**src/rtl/alu_regread_stage_if.sv**
```systemverilog
// Bundle between the ALU issue unit / PRF / bypass network / execute stage and the register-read
// stage. The stage sits on the slave modport; the surrounding pipeline drives the master side.
interface alu_regread_stage_if #(
  parameter int unsigned PRF_AW = 6,
  parameter int unsigned XLEN   = 32,
  parameter int unsigned PC_W   = 32,
  parameter int unsigned OPW    = 6
) ();

  logic              flush;

  // Issue bundle, one set per lane
  logic              issue_en_0,  issue_en_1;
  logic [PRF_AW-1:0] op0PAddr_0,  op0PAddr_1;
  logic [PRF_AW-1:0] op1PAddr_0,  op1PAddr_1;
  logic [PRF_AW-1:0] dstPAddr_0,  dstPAddr_1;
  logic              dstwe_0,     dstwe_1;
  logic [PC_W-1:0]   pc_0,        pc_1;
  logic [OPW-1:0]    aluop_0,     aluop_1;
  logic [XLEN-1:0]   imm_0,       imm_1;
  logic              useImm_0,    useImm_1;
  logic              rr_ready;

  // PRF read ports: 0/1 = lane0 op0/op1, 2/3 = lane1 op0/op1
  logic [PRF_AW-1:0] prf_raddr_0, prf_raddr_1, prf_raddr_2, prf_raddr_3;
  logic [XLEN-1:0]   prf_rdata_0, prf_rdata_1, prf_rdata_2, prf_rdata_3;

  // ALU result bypass
  logic              wb_en_0,     wb_en_1;
  logic [PRF_AW-1:0] wb_addr_0,   wb_addr_1;
  logic [XLEN-1:0]   wb_data_0,   wb_data_1;

  // Execute-stage side
  logic              ex_ready;
  logic              ex_valid_0,  ex_valid_1;
  logic [XLEN-1:0]   ex_src0_0,   ex_src0_1;
  logic [XLEN-1:0]   ex_src1_0,   ex_src1_1;
  logic [PRF_AW-1:0] ex_dst_0,    ex_dst_1;
  logic              ex_dstwe_0,  ex_dstwe_1;
  logic [PC_W-1:0]   ex_pc_0,     ex_pc_1;
  logic [OPW-1:0]    ex_aluop_0,  ex_aluop_1;

  modport master (
    output flush,
    output issue_en_0, issue_en_1, op0PAddr_0, op0PAddr_1, op1PAddr_0, op1PAddr_1,
    output dstPAddr_0, dstPAddr_1, dstwe_0, dstwe_1, pc_0, pc_1, aluop_0, aluop_1,
    output imm_0, imm_1, useImm_0, useImm_1,
    input  rr_ready,
    input  prf_raddr_0, prf_raddr_1, prf_raddr_2, prf_raddr_3,
    output prf_rdata_0, prf_rdata_1, prf_rdata_2, prf_rdata_3,
    output wb_en_0, wb_en_1, wb_addr_0, wb_addr_1, wb_data_0, wb_data_1,
    output ex_ready,
    input  ex_valid_0, ex_valid_1, ex_src0_0, ex_src0_1, ex_src1_0, ex_src1_1,
    input  ex_dst_0, ex_dst_1, ex_dstwe_0, ex_dstwe_1, ex_pc_0, ex_pc_1,
    input  ex_aluop_0, ex_aluop_1
  );

  modport slave (
    input  flush,
    input  issue_en_0, issue_en_1, op0PAddr_0, op0PAddr_1, op1PAddr_0, op1PAddr_1,
    input  dstPAddr_0, dstPAddr_1, dstwe_0, dstwe_1, pc_0, pc_1, aluop_0, aluop_1,
    input  imm_0, imm_1, useImm_0, useImm_1,
    output rr_ready,
    output prf_raddr_0, prf_raddr_1, prf_raddr_2, prf_raddr_3,
    input  prf_rdata_0, prf_rdata_1, prf_rdata_2, prf_rdata_3,
    input  wb_en_0, wb_en_1, wb_addr_0, wb_addr_1, wb_data_0, wb_data_1,
    input  ex_ready,
    output ex_valid_0, ex_valid_1, ex_src0_0, ex_src0_1, ex_src1_0, ex_src1_1,
    output ex_dst_0, ex_dst_1, ex_dstwe_0, ex_dstwe_1, ex_pc_0, ex_pc_1,
    output ex_aluop_0, ex_aluop_1
  );

endinterface

```
**src/rtl/alu_regread_stage.sv**
```systemverilog
// Dual-lane ALU register-read stage: drives PRF read addresses, resolves operands through a
// two-port result bypass and registers the uops into execute under a ready/valid stall and flush.
module alu_regread_stage #(
  parameter int unsigned PRF_AW = 6,
  parameter int unsigned XLEN   = 32,
  parameter int unsigned PC_W   = 32,
  parameter int unsigned OPW    = 6
) (
  input  logic                 clk,
  input  logic                 rst,
  alu_regread_stage_if.slave   bus
);

  logic              rr_ready;
  logic              wb_en_0, wb_en_1;
  logic [PRF_AW-1:0] wb_addr_0, wb_addr_1;
  logic [XLEN-1:0]   wb_data_0, wb_data_1;

  logic [XLEN-1:0]   src0_sel [2];
  logic [XLEN-1:0]   src1_sel [2];

  logic [1:0]        ex_valid_d, ex_valid_q;
  logic [1:0]        ex_dstwe_d, ex_dstwe_q;
  logic [XLEN-1:0]   ex_src0_d  [2];
  logic [XLEN-1:0]   ex_src0_q  [2];
  logic [XLEN-1:0]   ex_src1_d  [2];
  logic [XLEN-1:0]   ex_src1_q  [2];
  logic [PRF_AW-1:0] ex_dst_d   [2];
  logic [PRF_AW-1:0] ex_dst_q   [2];
  logic [PC_W-1:0]   ex_pc_d    [2];
  logic [PC_W-1:0]   ex_pc_q    [2];
  logic [OPW-1:0]    ex_aluop_d [2];
  logic [OPW-1:0]    ex_aluop_q [2];

  assign wb_en_0   = bus.wb_en_0;
  assign wb_en_1   = bus.wb_en_1;
  assign wb_addr_0 = bus.wb_addr_0;
  assign wb_addr_1 = bus.wb_addr_1;
  assign wb_data_0 = bus.wb_data_0;
  assign wb_data_1 = bus.wb_data_1;

  // Port 0 has priority when both bypass ports match the same register.
  function automatic logic [XLEN-1:0] bypass(input logic [PRF_AW-1:0] addr,
                                             input logic [XLEN-1:0]   prf);
    if (wb_en_0 && (wb_addr_0 == addr)) begin
      return wb_data_0;
    end else if (wb_en_1 && (wb_addr_1 == addr)) begin
      return wb_data_1;
    end
    return prf;
  endfunction

  assign bus.prf_raddr_0 = bus.op0PAddr_0;
  assign bus.prf_raddr_1 = bus.op1PAddr_0;
  assign bus.prf_raddr_2 = bus.op0PAddr_1;
  assign bus.prf_raddr_3 = bus.op1PAddr_1;

  // Depends only on registered valids and ex_ready so the issue unit can gate issue_en on it.
  assign rr_ready     = ~(|ex_valid_q) | bus.ex_ready;
  assign bus.rr_ready = rr_ready;

  always_comb begin
    src0_sel[0] = bypass(bus.op0PAddr_0, bus.prf_rdata_0);
    src1_sel[0] = bus.useImm_0 ? bus.imm_0 : bypass(bus.op1PAddr_0, bus.prf_rdata_1);
    src0_sel[1] = bypass(bus.op0PAddr_1, bus.prf_rdata_2);
    src1_sel[1] = bus.useImm_1 ? bus.imm_1 : bypass(bus.op1PAddr_1, bus.prf_rdata_3);
  end

  always_comb begin
    ex_valid_d = ex_valid_q;
    ex_dstwe_d = ex_dstwe_q;
    ex_src0_d  = ex_src0_q;
    ex_src1_d  = ex_src1_q;
    ex_dst_d   = ex_dst_q;
    ex_pc_d    = ex_pc_q;
    ex_aluop_d = ex_aluop_q;
    if (rr_ready) begin
      ex_valid_d    = {bus.issue_en_1, bus.issue_en_0};
      ex_dstwe_d    = {bus.dstwe_1, bus.dstwe_0};
      ex_src0_d     = src0_sel;
      ex_src1_d     = src1_sel;
      ex_dst_d[0]   = bus.dstPAddr_0;
      ex_dst_d[1]   = bus.dstPAddr_1;
      ex_pc_d[0]    = bus.pc_0;
      ex_pc_d[1]    = bus.pc_1;
      ex_aluop_d[0] = bus.aluop_0;
      ex_aluop_d[1] = bus.aluop_1;
    end
    // Flush only kills the valids; the payload fields are don't-care once invalid.
    if (bus.flush) begin
      ex_valid_d = '0;
    end
  end

  always_ff @(posedge clk or negedge rst) begin
    if (!rst) begin
      ex_valid_q <= '0;
      ex_dstwe_q <= '0;
      ex_src0_q  <= '{default: '0};
      ex_src1_q  <= '{default: '0};
      ex_dst_q   <= '{default: '0};
      ex_pc_q    <= '{default: '0};
      ex_aluop_q <= '{default: '0};
    end else begin
      ex_valid_q <= ex_valid_d;
      ex_dstwe_q <= ex_dstwe_d;
      ex_src0_q  <= ex_src0_d;
      ex_src1_q  <= ex_src1_d;
      ex_dst_q   <= ex_dst_d;
      ex_pc_q    <= ex_pc_d;
      ex_aluop_q <= ex_aluop_d;
    end
  end

  assign bus.ex_valid_0 = ex_valid_q[0];
  assign bus.ex_valid_1 = ex_valid_q[1];
  assign bus.ex_dstwe_0 = ex_dstwe_q[0];
  assign bus.ex_dstwe_1 = ex_dstwe_q[1];
  assign bus.ex_src0_0  = ex_src0_q[0];
  assign bus.ex_src0_1  = ex_src0_q[1];
  assign bus.ex_src1_0  = ex_src1_q[0];
  assign bus.ex_src1_1  = ex_src1_q[1];
  assign bus.ex_dst_0   = ex_dst_q[0];
  assign bus.ex_dst_1   = ex_dst_q[1];
  assign bus.ex_pc_0    = ex_pc_q[0];
  assign bus.ex_pc_1    = ex_pc_q[1];
  assign bus.ex_aluop_0 = ex_aluop_q[0];
  assign bus.ex_aluop_1 = ex_aluop_q[1];

endmodule

```
**src/flat_wrapper.sv**
```systemverilog
// flat-port wrapper written by rule: the top's interface ports become plain ports
module alu_regread_stage_flat 
#(
  parameter int unsigned PRF_AW = 6,
  parameter int unsigned XLEN   = 32,
  parameter int unsigned PC_W   = 32,
  parameter int unsigned OPW    = 6
)
  (clk, rst, bus_flush, bus_issue_en_0, bus_issue_en_1, bus_op0PAddr_0, bus_op0PAddr_1, bus_op1PAddr_0, bus_op1PAddr_1, bus_dstPAddr_0, bus_dstPAddr_1, bus_dstwe_0, bus_dstwe_1, bus_pc_0, bus_pc_1, bus_aluop_0, bus_aluop_1, bus_imm_0, bus_imm_1, bus_useImm_0, bus_useImm_1, bus_rr_ready, bus_prf_raddr_0, bus_prf_raddr_1, bus_prf_raddr_2, bus_prf_raddr_3, bus_prf_rdata_0, bus_prf_rdata_1, bus_prf_rdata_2, bus_prf_rdata_3, bus_wb_en_0, bus_wb_en_1, bus_wb_addr_0, bus_wb_addr_1, bus_wb_data_0, bus_wb_data_1, bus_ex_ready, bus_ex_valid_0, bus_ex_valid_1, bus_ex_src0_0, bus_ex_src0_1, bus_ex_src1_0, bus_ex_src1_1, bus_ex_dst_0, bus_ex_dst_1, bus_ex_dstwe_0, bus_ex_dstwe_1, bus_ex_pc_0, bus_ex_pc_1, bus_ex_aluop_0, bus_ex_aluop_1);
  alu_regread_stage_if #(.PRF_AW(PRF_AW), .XLEN(XLEN), .PC_W(PC_W), .OPW(OPW)) bus_i ();
  input  logic clk;
  input  logic rst;
  input wire logic [$bits(bus_i.flush)-1:0] bus_flush;
  input wire logic [$bits(bus_i.issue_en_0)-1:0] bus_issue_en_0;
  input wire logic [$bits(bus_i.issue_en_1)-1:0] bus_issue_en_1;
  input wire logic [$bits(bus_i.op0PAddr_0)-1:0] bus_op0PAddr_0;
  input wire logic [$bits(bus_i.op0PAddr_1)-1:0] bus_op0PAddr_1;
  input wire logic [$bits(bus_i.op1PAddr_0)-1:0] bus_op1PAddr_0;
  input wire logic [$bits(bus_i.op1PAddr_1)-1:0] bus_op1PAddr_1;
  input wire logic [$bits(bus_i.dstPAddr_0)-1:0] bus_dstPAddr_0;
  input wire logic [$bits(bus_i.dstPAddr_1)-1:0] bus_dstPAddr_1;
  input wire logic [$bits(bus_i.dstwe_0)-1:0] bus_dstwe_0;
  input wire logic [$bits(bus_i.dstwe_1)-1:0] bus_dstwe_1;
  input wire logic [$bits(bus_i.pc_0)-1:0] bus_pc_0;
  input wire logic [$bits(bus_i.pc_1)-1:0] bus_pc_1;
  input wire logic [$bits(bus_i.aluop_0)-1:0] bus_aluop_0;
  input wire logic [$bits(bus_i.aluop_1)-1:0] bus_aluop_1;
  input wire logic [$bits(bus_i.imm_0)-1:0] bus_imm_0;
  input wire logic [$bits(bus_i.imm_1)-1:0] bus_imm_1;
  input wire logic [$bits(bus_i.useImm_0)-1:0] bus_useImm_0;
  input wire logic [$bits(bus_i.useImm_1)-1:0] bus_useImm_1;
  output wire logic [$bits(bus_i.rr_ready)-1:0] bus_rr_ready;
  output wire logic [$bits(bus_i.prf_raddr_0)-1:0] bus_prf_raddr_0;
  output wire logic [$bits(bus_i.prf_raddr_1)-1:0] bus_prf_raddr_1;
  output wire logic [$bits(bus_i.prf_raddr_2)-1:0] bus_prf_raddr_2;
  output wire logic [$bits(bus_i.prf_raddr_3)-1:0] bus_prf_raddr_3;
  input wire logic [$bits(bus_i.prf_rdata_0)-1:0] bus_prf_rdata_0;
  input wire logic [$bits(bus_i.prf_rdata_1)-1:0] bus_prf_rdata_1;
  input wire logic [$bits(bus_i.prf_rdata_2)-1:0] bus_prf_rdata_2;
  input wire logic [$bits(bus_i.prf_rdata_3)-1:0] bus_prf_rdata_3;
  input wire logic [$bits(bus_i.wb_en_0)-1:0] bus_wb_en_0;
  input wire logic [$bits(bus_i.wb_en_1)-1:0] bus_wb_en_1;
  input wire logic [$bits(bus_i.wb_addr_0)-1:0] bus_wb_addr_0;
  input wire logic [$bits(bus_i.wb_addr_1)-1:0] bus_wb_addr_1;
  input wire logic [$bits(bus_i.wb_data_0)-1:0] bus_wb_data_0;
  input wire logic [$bits(bus_i.wb_data_1)-1:0] bus_wb_data_1;
  input wire logic [$bits(bus_i.ex_ready)-1:0] bus_ex_ready;
  output wire logic [$bits(bus_i.ex_valid_0)-1:0] bus_ex_valid_0;
  output wire logic [$bits(bus_i.ex_valid_1)-1:0] bus_ex_valid_1;
  output wire logic [$bits(bus_i.ex_src0_0)-1:0] bus_ex_src0_0;
  output wire logic [$bits(bus_i.ex_src0_1)-1:0] bus_ex_src0_1;
  output wire logic [$bits(bus_i.ex_src1_0)-1:0] bus_ex_src1_0;
  output wire logic [$bits(bus_i.ex_src1_1)-1:0] bus_ex_src1_1;
  output wire logic [$bits(bus_i.ex_dst_0)-1:0] bus_ex_dst_0;
  output wire logic [$bits(bus_i.ex_dst_1)-1:0] bus_ex_dst_1;
  output wire logic [$bits(bus_i.ex_dstwe_0)-1:0] bus_ex_dstwe_0;
  output wire logic [$bits(bus_i.ex_dstwe_1)-1:0] bus_ex_dstwe_1;
  output wire logic [$bits(bus_i.ex_pc_0)-1:0] bus_ex_pc_0;
  output wire logic [$bits(bus_i.ex_pc_1)-1:0] bus_ex_pc_1;
  output wire logic [$bits(bus_i.ex_aluop_0)-1:0] bus_ex_aluop_0;
  output wire logic [$bits(bus_i.ex_aluop_1)-1:0] bus_ex_aluop_1;
  assign bus_i.flush = bus_flush;
  assign bus_i.issue_en_0 = bus_issue_en_0;
  assign bus_i.issue_en_1 = bus_issue_en_1;
  assign bus_i.op0PAddr_0 = bus_op0PAddr_0;
  assign bus_i.op0PAddr_1 = bus_op0PAddr_1;
  assign bus_i.op1PAddr_0 = bus_op1PAddr_0;
  assign bus_i.op1PAddr_1 = bus_op1PAddr_1;
  assign bus_i.dstPAddr_0 = bus_dstPAddr_0;
  assign bus_i.dstPAddr_1 = bus_dstPAddr_1;
  assign bus_i.dstwe_0 = bus_dstwe_0;
  assign bus_i.dstwe_1 = bus_dstwe_1;
  assign bus_i.pc_0 = bus_pc_0;
  assign bus_i.pc_1 = bus_pc_1;
  assign bus_i.aluop_0 = bus_aluop_0;
  assign bus_i.aluop_1 = bus_aluop_1;
  assign bus_i.imm_0 = bus_imm_0;
  assign bus_i.imm_1 = bus_imm_1;
  assign bus_i.useImm_0 = bus_useImm_0;
  assign bus_i.useImm_1 = bus_useImm_1;
  assign bus_rr_ready = bus_i.rr_ready;
  assign bus_prf_raddr_0 = bus_i.prf_raddr_0;
  assign bus_prf_raddr_1 = bus_i.prf_raddr_1;
  assign bus_prf_raddr_2 = bus_i.prf_raddr_2;
  assign bus_prf_raddr_3 = bus_i.prf_raddr_3;
  assign bus_i.prf_rdata_0 = bus_prf_rdata_0;
  assign bus_i.prf_rdata_1 = bus_prf_rdata_1;
  assign bus_i.prf_rdata_2 = bus_prf_rdata_2;
  assign bus_i.prf_rdata_3 = bus_prf_rdata_3;
  assign bus_i.wb_en_0 = bus_wb_en_0;
  assign bus_i.wb_en_1 = bus_wb_en_1;
  assign bus_i.wb_addr_0 = bus_wb_addr_0;
  assign bus_i.wb_addr_1 = bus_wb_addr_1;
  assign bus_i.wb_data_0 = bus_wb_data_0;
  assign bus_i.wb_data_1 = bus_wb_data_1;
  assign bus_i.ex_ready = bus_ex_ready;
  assign bus_ex_valid_0 = bus_i.ex_valid_0;
  assign bus_ex_valid_1 = bus_i.ex_valid_1;
  assign bus_ex_src0_0 = bus_i.ex_src0_0;
  assign bus_ex_src0_1 = bus_i.ex_src0_1;
  assign bus_ex_src1_0 = bus_i.ex_src1_0;
  assign bus_ex_src1_1 = bus_i.ex_src1_1;
  assign bus_ex_dst_0 = bus_i.ex_dst_0;
  assign bus_ex_dst_1 = bus_i.ex_dst_1;
  assign bus_ex_dstwe_0 = bus_i.ex_dstwe_0;
  assign bus_ex_dstwe_1 = bus_i.ex_dstwe_1;
  assign bus_ex_pc_0 = bus_i.ex_pc_0;
  assign bus_ex_pc_1 = bus_i.ex_pc_1;
  assign bus_ex_aluop_0 = bus_i.ex_aluop_0;
  assign bus_ex_aluop_1 = bus_i.ex_aluop_1;
  alu_regread_stage #(.PRF_AW(PRF_AW), .XLEN(XLEN), .PC_W(PC_W), .OPW(OPW)) u_core (.clk(clk), .rst(rst), .bus(bus_i));
endmodule
```
**config.mk**
```make
export PLATFORM = ihp-sg13g2
export DESIGN_NAME = alu_regread_stage_flat
export DESIGN_NICKNAME = d
export VERILOG_FILES = /design/src/rtl/alu_regread_stage_if.sv /design/src/rtl/alu_regread_stage.sv /design/src/flat_wrapper.sv
export SDC_FILE = /design/constraint.sdc
export NUM_CORES = 1
export LEC_CHECK = 0
export BUFFER_PORTS_ARGS = -buffer_cell sg13g2_buf_4
export CORE_AREA = 20 20 325 176
export DETAILED_ROUTE_END_ITERATION = 8
export DIE_AREA = 0 0 345 196
export PLACE_DENSITY = 0.82
export SLEW_MARGIN = 20
export SYNTH_ARGS = -nofsm -noshare
export SYNTH_HDL_FRONTEND = slang
export SYNTH_SLANG_ARGS = --single-unit
```
**constraint.sdc**
```tcl
create_clock -name clk -period 1.6 [get_ports clk]
set_input_delay 0.16 -clock clk [delete_from_list [all_inputs] [get_ports clk]]
set_output_delay 0.16 -clock clk [all_outputs]
set_load 0.01 [all_outputs]
```
==> results of run 1 <==
where the power goes:
part | switching [W] | internal, W
Combinational | 0.00130 | 0.00156
Sequential | 0.000250 | 0.00802
Clock | 0.00167 | 0.00301
state kept, by name, indices dropped and copies added (netlist names):
register and count:
u_core.bus.ex_dst_0 6, u_core.bus.ex_dst_1 6, u_core.bus.ex_src0_0 32, u_core.ex_valid_q 2, u_core.bus.ex_pc_1 32, u_core.bus.ex_aluop_1 6
u_core.bus.ex_src1_0 32, u_core.bus.ex_src0_1 32, u_core.bus.ex_src1_1 32, u_core.ex_dstwe_q 2, u_core.bus.ex_aluop_0 6, u_core.bus.ex_pc_0 32
synthesized netlist by cell type (all sizes together), types with 4 or more instances:
| cell | instances |
|---|---|
| inv | 35 |
| dfrbpq | 220 |
| nand2b | 33 |
| and2 | 36 |
| xor2 | 26 |
| a221oi | 128 |
| xnor2 | 22 |
| buf | 146 |
| dlygate4sd2 | 6 |
| nor2 | 34 |
| mux2 | 90 |
| a21oi | 92 |
| o21ai | 231 |
| a21o | 34 |
| and4 | 5 |
| nor4 | 7 |
| nand3 | 4 |
| nor3 | 65 |
| nand2 | 69 |
metal layers:
layer / share of wire / vias to the layer above / wire, µm / GRT usage
Metal1: - / 6411 / - / -
Metal4: 0.072 / 33 / 6120 / 0.0150
Metal3: 0.38 / 760 / 32600 / 0.219
Metal2: 0.54 / 6543 / 45500 / 0.407
Metal5: 0.0048 / - / 403 / 0.00203
through the flow:
step / hold WS [ns] / util / setup slack [ns] / power [W] / cell area, µm²
final: 0.0397 / 0.727 / 0.139 / 0.0158 / 33500
after detailed placement: 0.280 / 0.695 / 0.0670 / 0.0111 / 32000
after CTS: 0.00377 / 0.727 / 0.0676 / 0.0158 / 33500
after floorplan: 0.213 / - / 0.406 / 0.00927 / 22500
after global routing: 0.00460 / 0.727 / 0.0465 / 0.0162 / 33500
after global placement: 0.275 / 0.695 / 0.119 / 0.0111 / 32000
cell usage in the layout (no fill, tap or decap), drive strengths merged:
cell	netlist	layout
a21o	34	34
a21oi	92	92
a221oi	128	128
a22oi	2	2
and2	36	36
and3	1	1
and4	5	5
buf	146	915
dfrbpq	220	220
inv	35	36
mux2	90	90
nand2	69	69
nand2b	33	33
nand3	4	4
nor2	34	34
nor3	65	65
nor4	7	7
o21ai	231	231
xnor2	22	22
xor2	26	26
layout make-up:
type / count / area, µm²
clock buffer: 33 / 1500
clock inverter: 1 / 10.9
fill: 2039 / 12600
inverter: 35 / 191
multi-input combinational: 879 / 9780
sequential: 220 / 10800
timing repair buffer: 882 / 11300
cells by family (layout without fill, tap and decap cells):
logic type | Yosys count | after routing
XOR/XNOR | 48 | 48
AO/OA/AOI/OAI | 487 | 487
buffers and inverters | 189 | 951
multiplexers | 90 | 90
AND/OR/NAND/NOR | 254 | 254
flip-flops | 220 | 220
path summary, 6_finish.rpt:
check / cells past startpoint / slack (ns) / to
worst min-delay path: 2 / 0.04 / u_core.ex_valid_q[0]
min in group asynchronous: 2 / 0.33 / u_core.bus.ex_src0_0[9]
worst max-delay path: 8 / 0.14 / u_core.bus.ex_src1_0[3]
worst max register to register: 8 / 0.14 / u_core.bus.ex_src1_0[3]
max in group asynchronous: 3 / 0.88 / u_core.bus.ex_src1_0[21]
worst min register to register: 2 / 0.28 / u_core.bus.ex_src0_1[20]
timing repair:
item | 4_1_cts | 5_1_grt
endpoints found under the setup margin | 0 | 1
hold buffers | 0 | 0
gates resized for setup | 0 | 1
==> reports/results.env, run 1 <==
STATUS='completed'
P_PER_AREA_mW_PER_MM2=472
CTS_INSERTED_BUFFERS=33
SYNTH_XOR_AREA_FRAC=0.0309
FIN_CELLS=2050
DP.FINAL_HPWL_MM=72.6
SYN2LAYOUT_AREA_GROWTH_PCT=48.7
CTS.REPORTEDPATHS.CLKPINSLEW_NS=0.03
NUMPORTBUFFERS=636
SYNTH.NET_COUNT=1680
TIMING_WORST_SETUP_PATH_TYPE='flop to flop'
CPMOSTUSEDCELL='sg13g2_buf_1'
GRT_SETUP_UNREPAIRED='no'
LIBRARY_CELL_OCCUPYING_THE_MOST_AREA_IN_THE_POST_SYNTHESIS_NETLIST='sg13g2_dfrbpq_1'
VIAS=13700
CRITICAL_PATH.TOP_DELAY_FAMILY='buffers and inverters'
SYNTHFLOPTYPE='sg13g2_dfrbpq_1'
CLOCK_SKEW_NS=0.00840
YOSYS.CELL_TYPES.COUNT=29
MAX_FANOUT_VIOLATION_COUNT=0
FLOORPLAN.ROWS=40
ANT_NETS=0
CELL_COUNT_AFTER_SYNTHESIS=1288
GLOBALROUTETOTALUTIL=0.156
IR_WORST_VDD_mV=11.9
CORE-AREA_MM2=0.0461
TIGHTEST_SLEW_NS=0.268
YS_SEQ_AREA_FRAC=0.478
WORSTREG2REGSTART='u_core.ex_valid_q[0]'
YOSYS_WARNINGS=1
DRT-WIRELENGTH-PER-CELL_UM=41.3
POST-ROUTE-DRC-COUNT=0
GRT_OVERFLOW=0
INITIAL_ANTENNA_VIOLATION_COUNT=0
DRT_ITER0_DRC=1362
MAXIMUM_NUMBER_OF_PINS_ON_ONE_NET_BEFORE_GLOBAL_ROUTE_REPAIR=9
CP.REQUIRED_NS=1.70
CRITICAL_PATH.STARTPOINT='u_core.ex_valid_q[0]'
FINAL-MAX-SLEW-VIOLATION-COUNT=0
TIMING.FINAL.CRIT_PERIOD_NS=1.46
FLOORPLAN.DIE_AREA_MM2=0.0676
CPPEAKSTAGEDELAY_NS=0.22
CTS_NUM_SINKS=220
FINALWEIGHTEDCONGESTION=0.593
SYNTHSIMPLEGATEAREAFRAC=0.0981
CRITICAL_PATH.ENDPOINT_TYPE='flop'
FIRST_GLOBAL_VIAS=13500
MAX_FREQ_MHz=685
SYNTH_COMPOUND_GATE_AREA_SHARE=0.233
INITIAL_CORE_UTILIZATION=0.489
FINAL_LAYOUT_SIZE_SUFFIX_GT1_FRAC=0.351
BUFFERS_INSERTED_DURING_POST_CTS_SETUP_OPTIMIZATION=0
SYNTH.AVG_CELL_AREA_UM2=17.5
FINAL_NETS=2443
MAXSLEWHEADROOM=0.893
CRIT_PATH_TOP_DELAY_CELL='sg13g2_buf_1'
FIRST_PASS_GRT_WIRE_LENGTH_MM=117
CLOCKROOTBUFFER='sg13g2_buf_16'
DIE_SPAN_IN_Y_UM=196
PLACED_CELLS=2016
YOSYS_REG_BITS=220
MIN-DELAY-PATH-CLASS='primary input to flop'
HIGHEST_NET_FANOUT_ALONG_THE_WORST_PATH=8
FLOORPLAN.TAPCELLS=0
DRT_PASS1_ITERATIONS=4
CLK_PATH_BUF_DEPTH=3
START_KIND='flop'
SYNTH_MUX_AREA_FRAC=0.0724
WORST_SKEW_PAIR_LATER_PIN_LATENCY_NS=0.25
PATH_BUF_INV=5
FINALSETUPTNS_NS=0
CP_CELL_SEQUENCE='inv_1 > a21oi_1 > inv_1 > buf_1 > buf_1 > buf_1 > a21oi_1 > a221oi_1'
DRV.MAX_CAP_VIOLATION_COUNT=0
TRITONCTS_CLOCK_TREE='done'
DESIGN.PORTCOUNT=637
SYN-CELL-AREA_MM2=0.0225
FINALCRITPERIODSHARE=0.913
HTREE_NUM_LEVELS=2
ANTENNA_CELLS=0
SYNTH_COMB_AREA_LEADER='compound AO/OA/AOI/OAI gates'
ROUTED_WIRELENGTH_MM=84.6
REPORT.FINAL.HOLD_VIOL_COUNT=0
SYNTH.TOP_CELLS.BY_AREA='sg13g2_dfrbpq_1 (48%), sg13g2_o21ai_1 (9.3%), sg13g2_a221oi_1 (8.2%)'
STATIC-LEAKAGE-POWER_nW=1110
DIE_X_UM=345
YOSYS.AREA.TOP_TYPE_SHARE=0.478
STARTPOINT_OF_THE_LOWEST_SLACK_HOLD_PATH='bus_flush'
DATA_ARRIVAL_CRITICAL_PATH_NS=1.56
POST_DRT_VIA_CELL_RATIO=6.71
SETUP_VIOL=0
Note: power is estimated with default switching activity, not from simulation.
==> inputs of run 2 (changes only) <==
Settings changed: SETUP_SLACK_MARGIN set to 0.15.
==> run 2 against run 1 <==
Compared with the run above:
- critical path depth unchanged
- flip-flop and latch count stayed put
- utilization is essentially flat
- sequential share of layout area about the same
- maximum frequency grew 8.4%
- non-clock buffer count unchanged
- via count about the same
- die area unchanged
- first-iteration DRC count is 1.0% lower
- cell area barely moved
- global-route usage stayed put
- clock-buffer cell count is the same
- critical path type unchanged
- critical endpoint is now u_core.bus.ex_src1_0[19]
- largest power group unchanged
==> reports/results.env, run 2 (same netlist as run 1, synthesis figures left out) <==
WORST_SKEW_PAIR_LATER_PIN_LATENCY_NS=0.25  # about the same
INITIAL_ANTENNA_VIOLATION_COUNT=0  # unchanged
HIGHEST_NET_FANOUT_ALONG_THE_WORST_PATH=8  # unchanged
STATIC-LEAKAGE-POWER_nW=1110  # about the same
SYN2LAYOUT_AREA_GROWTH_PCT=48.8  # was 48.7%
POST-ROUTE-DRC-COUNT=0  # unchanged
PLACED_CELLS=2016  # unchanged
P_PER_AREA_mW_PER_MM2=472  # about the same
DESIGN.PORTCOUNT=637  # unchanged
FILLER_CELL_COUNT=2037  # was 2039
TRITONCTS_CLOCK_TREE='done'  # unchanged
DP.FINAL_HPWL_MM=72.6  # unchanged
MAXIMUM_NUMBER_OF_PINS_ON_ONE_NET_BEFORE_GLOBAL_ROUTE_REPAIR=9  # unchanged
DRT-WIRELENGTH-PER-CELL_UM=41.3  # unchanged
CLOCK_SKEW_NS=0.00930  # was 0.00840 ns
LAYOUT_COMMON_CELLS='sg13g2_buf_4 (644), sg13g2_o21ai_1 (231), sg13g2_dfrbpq_1 (220), sg13g2_buf_1 (197), sg13g2_a221oi_1 (128)'  # was sg13g2_buf_4 (643), sg13g2_o21ai_1 (231), sg13g2_dfrbpq_1 (220), sg13g2_buf_1 (202), sg13g2_a221oi_1 (128)
REPORT.FINAL.HOLD_VIOL_COUNT=0  # unchanged
VIAS=13700  # about the same
BUFFERS_INSERTED_DURING_POST_CTS_SETUP_OPTIMIZATION=0  # unchanged
CLOCKROOTBUFFER='sg13g2_buf_16'  # unchanged
FINALWEIGHTEDCONGESTION=0.593  # unchanged
FINALSETUPTNS_NS=0  # unchanged
FINAL_NETS=2443  # unchanged
CTS_NUM_SINKS=220  # unchanged
MULTI_INPUT_AREA_MM2=0.00979  # was 0.00978 mm²
GLOBALROUTETOTALUTIL=0.156  # unchanged
POST_DRT_VIA_CELL_RATIO=6.70  # was 6.71
ROUTED_WIRELENGTH_MM=84.6  # unchanged
MOST_COMMON_CELL_AFTER_LAYOUT_FILL_AND_TAPS_ASIDE='sg13g2_buf_4'  # unchanged
POSTLAYOUTCELLAREA_MM2=0.0335  # about the same
STATUS='completed'  # unchanged
CP.REQUIRED_NS=1.70  # about the same
WORST_R2R_PATH_DEPTH=8  # unchanged
TIMING.FINAL.CRIT_PERIOD_NS=1.35  # was 1.46 ns
MIN_DELAY_PATH_DEPTH=2  # unchanged
FINALCRITPERIODSHARE=0.842  # was 0.913
POST-ROUTE-UTIL=0.728  # was 0.727
DRT_PASS1_ITERATIONS=4  # unchanged
MAXSLEWHEADROOM=0.890  # was 0.893
MIN-DELAY-PATH-CLASS='primary input to flop'  # unchanged
FLOORPLAN.TAPCELLS=0  # unchanged
SEQ_AREA_MM2=0.0108  # unchanged
ANTENNA_CELLS=0  # unchanged
FLOORPLAN.ROWS=40  # unchanged
GRT_SETUP_UNREPAIRED='no'  # unchanged
FINAL_LAYOUT_SIZE_SUFFIX_GT1_FRAC=0.355  # was 0.351
FIRST_PASS_GRT_WIRE_LENGTH_MM=117  # about the same
CRITICAL_PATH.ENDPOINT_TYPE='flop'  # unchanged
CORE-AREA_MM2=0.0461  # unchanged
DIE_X_UM=345  # unchanged
DRV.MAX_CAP_VIOLATION_COUNT=0  # unchanged
CLK_PATH_BUF_DEPTH=3  # unchanged
GRT_OVERFLOW=0  # unchanged
ANT_NETS=0  # unchanged
FLOORPLAN.DIE_AREA_MM2=0.0676  # unchanged
FINAL-MAX-SLEW-VIOLATION-COUNT=0  # unchanged
HTREE_NUM_LEVELS=2  # unchanged
NUMPORTBUFFERS=636  # unchanged
DRT_ITER0_DRC=1348  # was 1362
DIE_SPAN_IN_Y_UM=196  # unchanged
MAX_FREQ_MHz=742  # was 685 MHz
MAX_FANOUT_VIOLATION_COUNT=0  # unchanged
CTS_INSERTED_BUFFERS=33  # unchanged
DATA_ARRIVAL_CRITICAL_PATH_NS=1.45  # was 1.56 ns
INITIAL_CORE_UTILIZATION=0.489  # unchanged
IR_WORST_VDD_mV=11.8  # was 11.9 mV
CTS_HOLD_BUFFERS=0  # unchanged
START_KIND='flop'  # unchanged
TIMING_WORST_SETUP_PATH_TYPE='flop to flop'  # unchanged
FIRST_GLOBAL_VIAS=13500  # unchanged
TIGHTEST_SLEW_NS=0.277  # was 0.268 ns
FIN_CELLS=2050  # unchanged
DETAILED_PLACE.AREA_MM2=0.0320  # unchanged
SETUP_VIOL=0  # unchanged
CTS.REPORTEDPATHS.CLKPINSLEW_NS=0.03  # about the same
POST_CTS_RESIZED=1  # was 0
## run 2: cell count changes in the layout (fill, tap and decap cells not counted)
cell            previous run  this run
sg13g2_a21oi_1            92        91
sg13g2_buf_4             643       644
sg13g2_buf_1             202       197
sg13g2_buf_2              28        32
sg13g2_inv_1              35        34
sg13g2_a21oi_2             0         1
sg13g2_inv_2               0         1
## run 2: layout make-up
type,instances,area share
repair buffers,882,0.336
clock inverters,1,0.000325
multi-input cells,879,0.292
flip-flops and latches,220,0.321
inverters,35,0.00573
clock buffers,33,0.0446
## run 2: worst max-delay path: stages, from the launching register on
cell and delay, ns:
sg13g2_dfrbpq_1 0.20, sg13g2_inv_1 0.07, sg13g2_a21oi_2 0.10, sg13g2_buf_2 0.12, sg13g2_buf_2 0.14, sg13g2_buf_1 0.20, sg13g2_and2_1 0.16, sg13g2_nor3_1 0.05
sg13g2_a221oi_1 0.17
## run 2: worst paths after layout
check | startpoint | to | slack (ns)
worst max-delay path | u_core.ex_valid_q[0] | u_core.bus.ex_src1_0[19] | 0.25
worst min-delay path | bus_flush | u_core.ex_valid_q[0] | 0.04
worst max register to register | u_core.ex_valid_q[0] | u_core.bus.ex_src1_0[19] | 0.25
worst min register to register | u_core.bus.ex_src0_0[20] | u_core.bus.ex_src0_0[20] | 0.29
max in group asynchronous | rst | u_core.bus.ex_src1_0[21] | 0.88
min in group asynchronous | rst | u_core.bus.ex_src0_1[6] | 0.33
## run 2: metal layers
metal   routed length (µm)  vias up  GRT usage  share of wire
Metal5                 545        -    0.00203         0.0064
Metal4                5920       48     0.0150          0.070
Metal3               32400      759      0.219           0.38
Metal2               45700     6531      0.407           0.54
Metal1                   -     6407          -              -
## run 2: metrics by stage
stage          power, W  setup WS, ns  hold WS, ns
2_1_floorplan   0.00927         0.406        0.213
3_3_place_gp     0.0111         0.119        0.275
3_5_place_dp     0.0111        0.0670        0.280
4_1_cts          0.0158         0.162      0.00377
5_1_grt          0.0162         0.169      0.00460
6_report         0.0158         0.252       0.0395
## run 2: power by group
part	switching (W)	internal, W
clock network	0.00168	0.00301
registers	0.000250	0.00802
logic	0.00130	0.00156
==> inputs of run 3 (changes only) <==
Settings changed: CORE_AREA 20 20 325 176 to 20 20 342 185, DIE_AREA 0 0 345 196 to 0 0 362 205, PLACE_DENSITY 0.82 to 0.77.
Clock period 1.6 ns to 1.2 ns, I/O delays scaled along.
==> run 3 against run 2 <==
Compared with the run above:
- critical path depth grew 6
- global-route usage shrank 0.71 points
- first-iteration DRC count shrank 3.6%
- cell area grew 12%
- combinational power grew 62%
- clock-buffer cell count is the same
- total power grew 39%
- non-clock buffer count grew 100
- the flow now finishes with violations (setup timing)
- via count grew 6.5%
==> reports/results.env, run 3 (same netlist as run 1, synthesis figures left out) <==
DP.FINAL_HPWL_MM=74.6  # was 72.6 mm
CRITICAL_PATH.STARTPOINT='u_core.ex_valid_q[0]'  # unchanged
MAXIMUM_NUMBER_OF_PINS_ON_ONE_NET_BEFORE_GLOBAL_ROUTE_REPAIR=9  # unchanged
CLOCK_SKEW_NS=0.00598  # was 0.00930 ns
GLOBALROUTETOTALUTIL=0.149  # was 0.156
PLACE_WORST_SETUP_SLACK_NS=-0.201  # was 0.0670 ns
TRITONCTS_CLOCK_TREE='done'  # unchanged
TIGHTEST_SLEW_NS=0.270  # was 0.277 ns
CLOCKROOTBUFFER='sg13g2_buf_16'  # unchanged
WORSTREG2REGSTART='u_core.ex_valid_q[0]'  # unchanged
FILLER_CELL_COUNT=2050  # was 2037
MAXSLEWHEADROOM=0.892  # was 0.890
CRIT_CELLS=14  # was 8
MOST_COMMON_CELL_AFTER_LAYOUT_FILL_AND_TAPS_ASIDE='sg13g2_buf_4'  # unchanged
MIN-DELAY-PATH-CLASS='primary input to flop'  # unchanged
CTS_NUM_SINKS=220  # unchanged
FLOORPLAN.TAPCELLS=0  # unchanged
ANTENNA_CELLS=0  # unchanged
STARTPOINT_OF_THE_LOWEST_SLACK_HOLD_PATH='bus_pc_1[15]'  # was bus_flush
CTS_INSERTED_BUFFERS=33  # unchanged
POST_DRT_VIA_CELL_RATIO=6.81  # was 6.70
MAX_FREQ_MHz=800  # was 742 MHz
FINALCRITPERIODSHARE=1.04  # was 0.842
WORST_R2R_PATH_DEPTH=14  # was 8
FINAL_LAYOUT_SIZE_SUFFIX_GT1_FRAC=0.449  # was 0.355
FINALSETUPTNS_NS=-0.0737  # was 0 ns
POST-ROUTE-DRC-COUNT=0  # unchanged
CP_CELL_SEQUENCE='inv_4 > buf_8 > buf_8 > buf_1 > buf_1 > buf_2 > buf_1 > buf_1 > buf_1 > buf_1 > buf_1 > buf_1 > o21ai_1 > a21oi_1'  # was inv_1 > a21oi_2 > buf_2 > buf_2 > buf_1 > and2_1 > nor3_1 > a221oi_1
FINALWEIGHTEDCONGESTION=0.568  # was 0.593
FINAL_NETS=2543  # was 2443
DETAILROUTE.WIRELENGTH.METAL4_MM=7.91  # was 5.92 mm
DRV.MAX_CAP_VIOLATION_COUNT=0  # unchanged
ROUTED_WIRELENGTH_MM=92.0  # was 84.6 mm
DIE_X_UM=362  # was 345 µm
FINALHOLDWORSTSLACK_NS=0.0579  # was 0.0395 ns
CORE-AREA_MM2=0.0511  # was 0.0461 mm²
MAX_FANOUT_VIOLATION_COUNT=0  # unchanged
FLOORPLAN.DIE_AREA_MM2=0.0742  # was 0.0676 mm²
FINAL-MAX-SLEW-VIOLATION-COUNT=0  # unchanged
DATA_ARRIVAL_CRITICAL_PATH_NS=1.38  # was 1.45 ns
TIMING.FINAL.CRIT_PERIOD_NS=1.25  # was 1.35 ns
HIGHEST_NET_FANOUT_ALONG_THE_WORST_PATH=2  # was 8
HTREE_NUM_LEVELS=2  # unchanged
CPMOSTUSEDCELL='sg13g2_buf_1'  # was sg13g2_buf_2
VIOLATED_CHECKS='setup timing'
CLK_PATH_BUF_DEPTH=3  # unchanged
DRT_PASS1_ITERATIONS=5  # was 4
CRITICAL_PATH.ENDPOINT_TYPE='flop'  # unchanged
CRITICAL_PATH.TOP_DELAY_FAMILY='buffers and inverters'  # unchanged
CPPEAKSTAGEDELAY_NS=0.20  # about the same
NUMPORTBUFFERS=636  # unchanged
FIRST_PASS_GRT_WIRE_LENGTH_MM=122  # was 117 mm
DRT-WIRELENGTH-PER-CELL_UM=42.8  # was 41.3 µm
P_PER_AREA_mW_PER_MM2=585  # was 472 mW/mm²
GRT_SETUP_UNREPAIRED='yes'  # was no
ROUTEDLENGTHMETAL2_MM=51.6  # was 45.7 mm
DESIGN.PORTCOUNT=637  # unchanged
DIE_SPAN_IN_Y_UM=205  # was 196 µm
LAYOUT_COMMON_CELLS='sg13g2_buf_4 (663), sg13g2_o21ai_1 (231), sg13g2_dfrbpq_1 (218), sg13g2_buf_1 (143), sg13g2_a221oi_1 (128)'  # was sg13g2_buf_4 (644), sg13g2_o21ai_1 (231), sg13g2_dfrbpq_1 (220), sg13g2_buf_1 (197), sg13g2_a221oi_1 (128)
FIN_WS_NS=-0.0494  # was 0.252 ns
IR_WORST_VDD_mV=21.0  # was 11.8 mV
SETUP_VIOL=4  # was 0
SYN2LAYOUT_AREA_GROWTH_PCT=66.7  # was 48.8%
CTS.REPORTEDPATHS.CLKPINSLEW_NS=0.03  # about the same
INITIAL_CORE_UTILIZATION=0.442  # was 0.489
INITIAL_ANTENNA_VIOLATION_COUNT=0  # unchanged
START_KIND='flop'  # unchanged
CP.REQUIRED_NS=1.33  # was 1.70 ns
VIAS=14600  # was 13700
SEQ_AREA_MM2=0.0108  # about the same
FLOORPLAN.ROWS=42  # was 40
PATH_BUF_INV=12  # was 4
REPORT.FINAL.HOLD_VIOL_COUNT=0  # unchanged
WORST_SKEW_PAIR_LATER_PIN_LATENCY_NS=0.26  # was 0.25 ns
PLACED_CELLS=2064  # was 2016
TIMING_WORST_SETUP_PATH_TYPE='flop to flop'  # unchanged
FIN_CELLS=2150  # was 2050
STATUS='finished with violations'  # was completed
ROUTED-WL-METAL3_MM=32.4  # about the same
POST-ROUTE-UTIL=0.736  # was 0.728
STATIC-LEAKAGE-POWER_nW=1300  # was 1110 nW
DRT_ITER0_DRC=1300  # was 1348
GRT_OVERFLOW=0  # unchanged
CRIT_PATH_TOP_DELAY_CELL='sg13g2_dfrbpq_2'  # was sg13g2_dfrbpq_1
ANT_NETS=0  # unchanged
MIN_DELAY_PATH_DEPTH=2  # unchanged
FIRST_GLOBAL_VIAS=13700  # was 13500
MULTI_INPUT_AREA_MM2=0.0101  # was 0.00979 mm²
==> run 3: what timing repair did <==
item / 4_1_cts / 5_1_grt
setup buffers: 24 / 27
setup endpoints to repair: 192 / 197
resized for setup: 70 / 172
endpoints found under the hold margin: 2 / 0
hold buffers: 1 / 0
pin swaps: 33 / 60
==> run 3: worst paths after layout <==
| check | slack [ns] | endpoint |
|---|---|---|
| max | -0.05 | u_core.ex_valid_q[1] |
| min | 0.06 | u_core.bus.ex_pc_1[15] |
| max reg2reg | -0.05 | u_core.ex_valid_q[1] |
| min reg2reg | 0.29 | u_core.bus.ex_src0_1[9] |
| max in group asynchronous | 0.58 | u_core.bus.ex_pc_0[20] |
| min in group asynchronous | 0.10 | u_core.bus.ex_src0_0[24] |
==> run 3: final cells by class <==
cell class                      instances  share of cell area
Timing Repair Buffer                  982               0.398
Clock inverter                          1            0.000290
Sequential cell                       220               0.287
Multi-Input combinational cell        879               0.269
Inverter                               35             0.00565
Clock buffer                           33              0.0398
==> run 3: stage by stage <==
| step | cell area [µm²] | total power [W] |
|---|---|---|
| after floorplan | 22700 | 0.0124 |
| after global placement | 33700 | 0.0151 |
| after detailed placement | 33700 | 0.0151 |
| after CTS | 35900 | 0.0215 |
| after global routing | 37600 | 0.0225 |
| final | 37600 | 0.0220 |
==> run 3: where the power goes <==
| group | switching [W] | internal (W) |
|---|---|---|
| Sequential | 0.000363 | 0.0107 |
| Combinational | 0.00193 | 0.00271 |
| Clock | 0.00226 | 0.00401 |
| Total | 0.00455 | 0.0174 |
==> run 3: per-layer routing <==
| metal | track usage | share of wire | vias to the layer above |
|---|---|---|---|
| Metal1 | - | - | 6615 |
| Metal2 | 0.414 | 0.56 | 7055 |
| Metal3 | 0.198 | 0.35 | 947 |
| Metal4 | 0.00913 | 0.086 | 19 |
| Metal5 | 0 | 0.0014 | - |
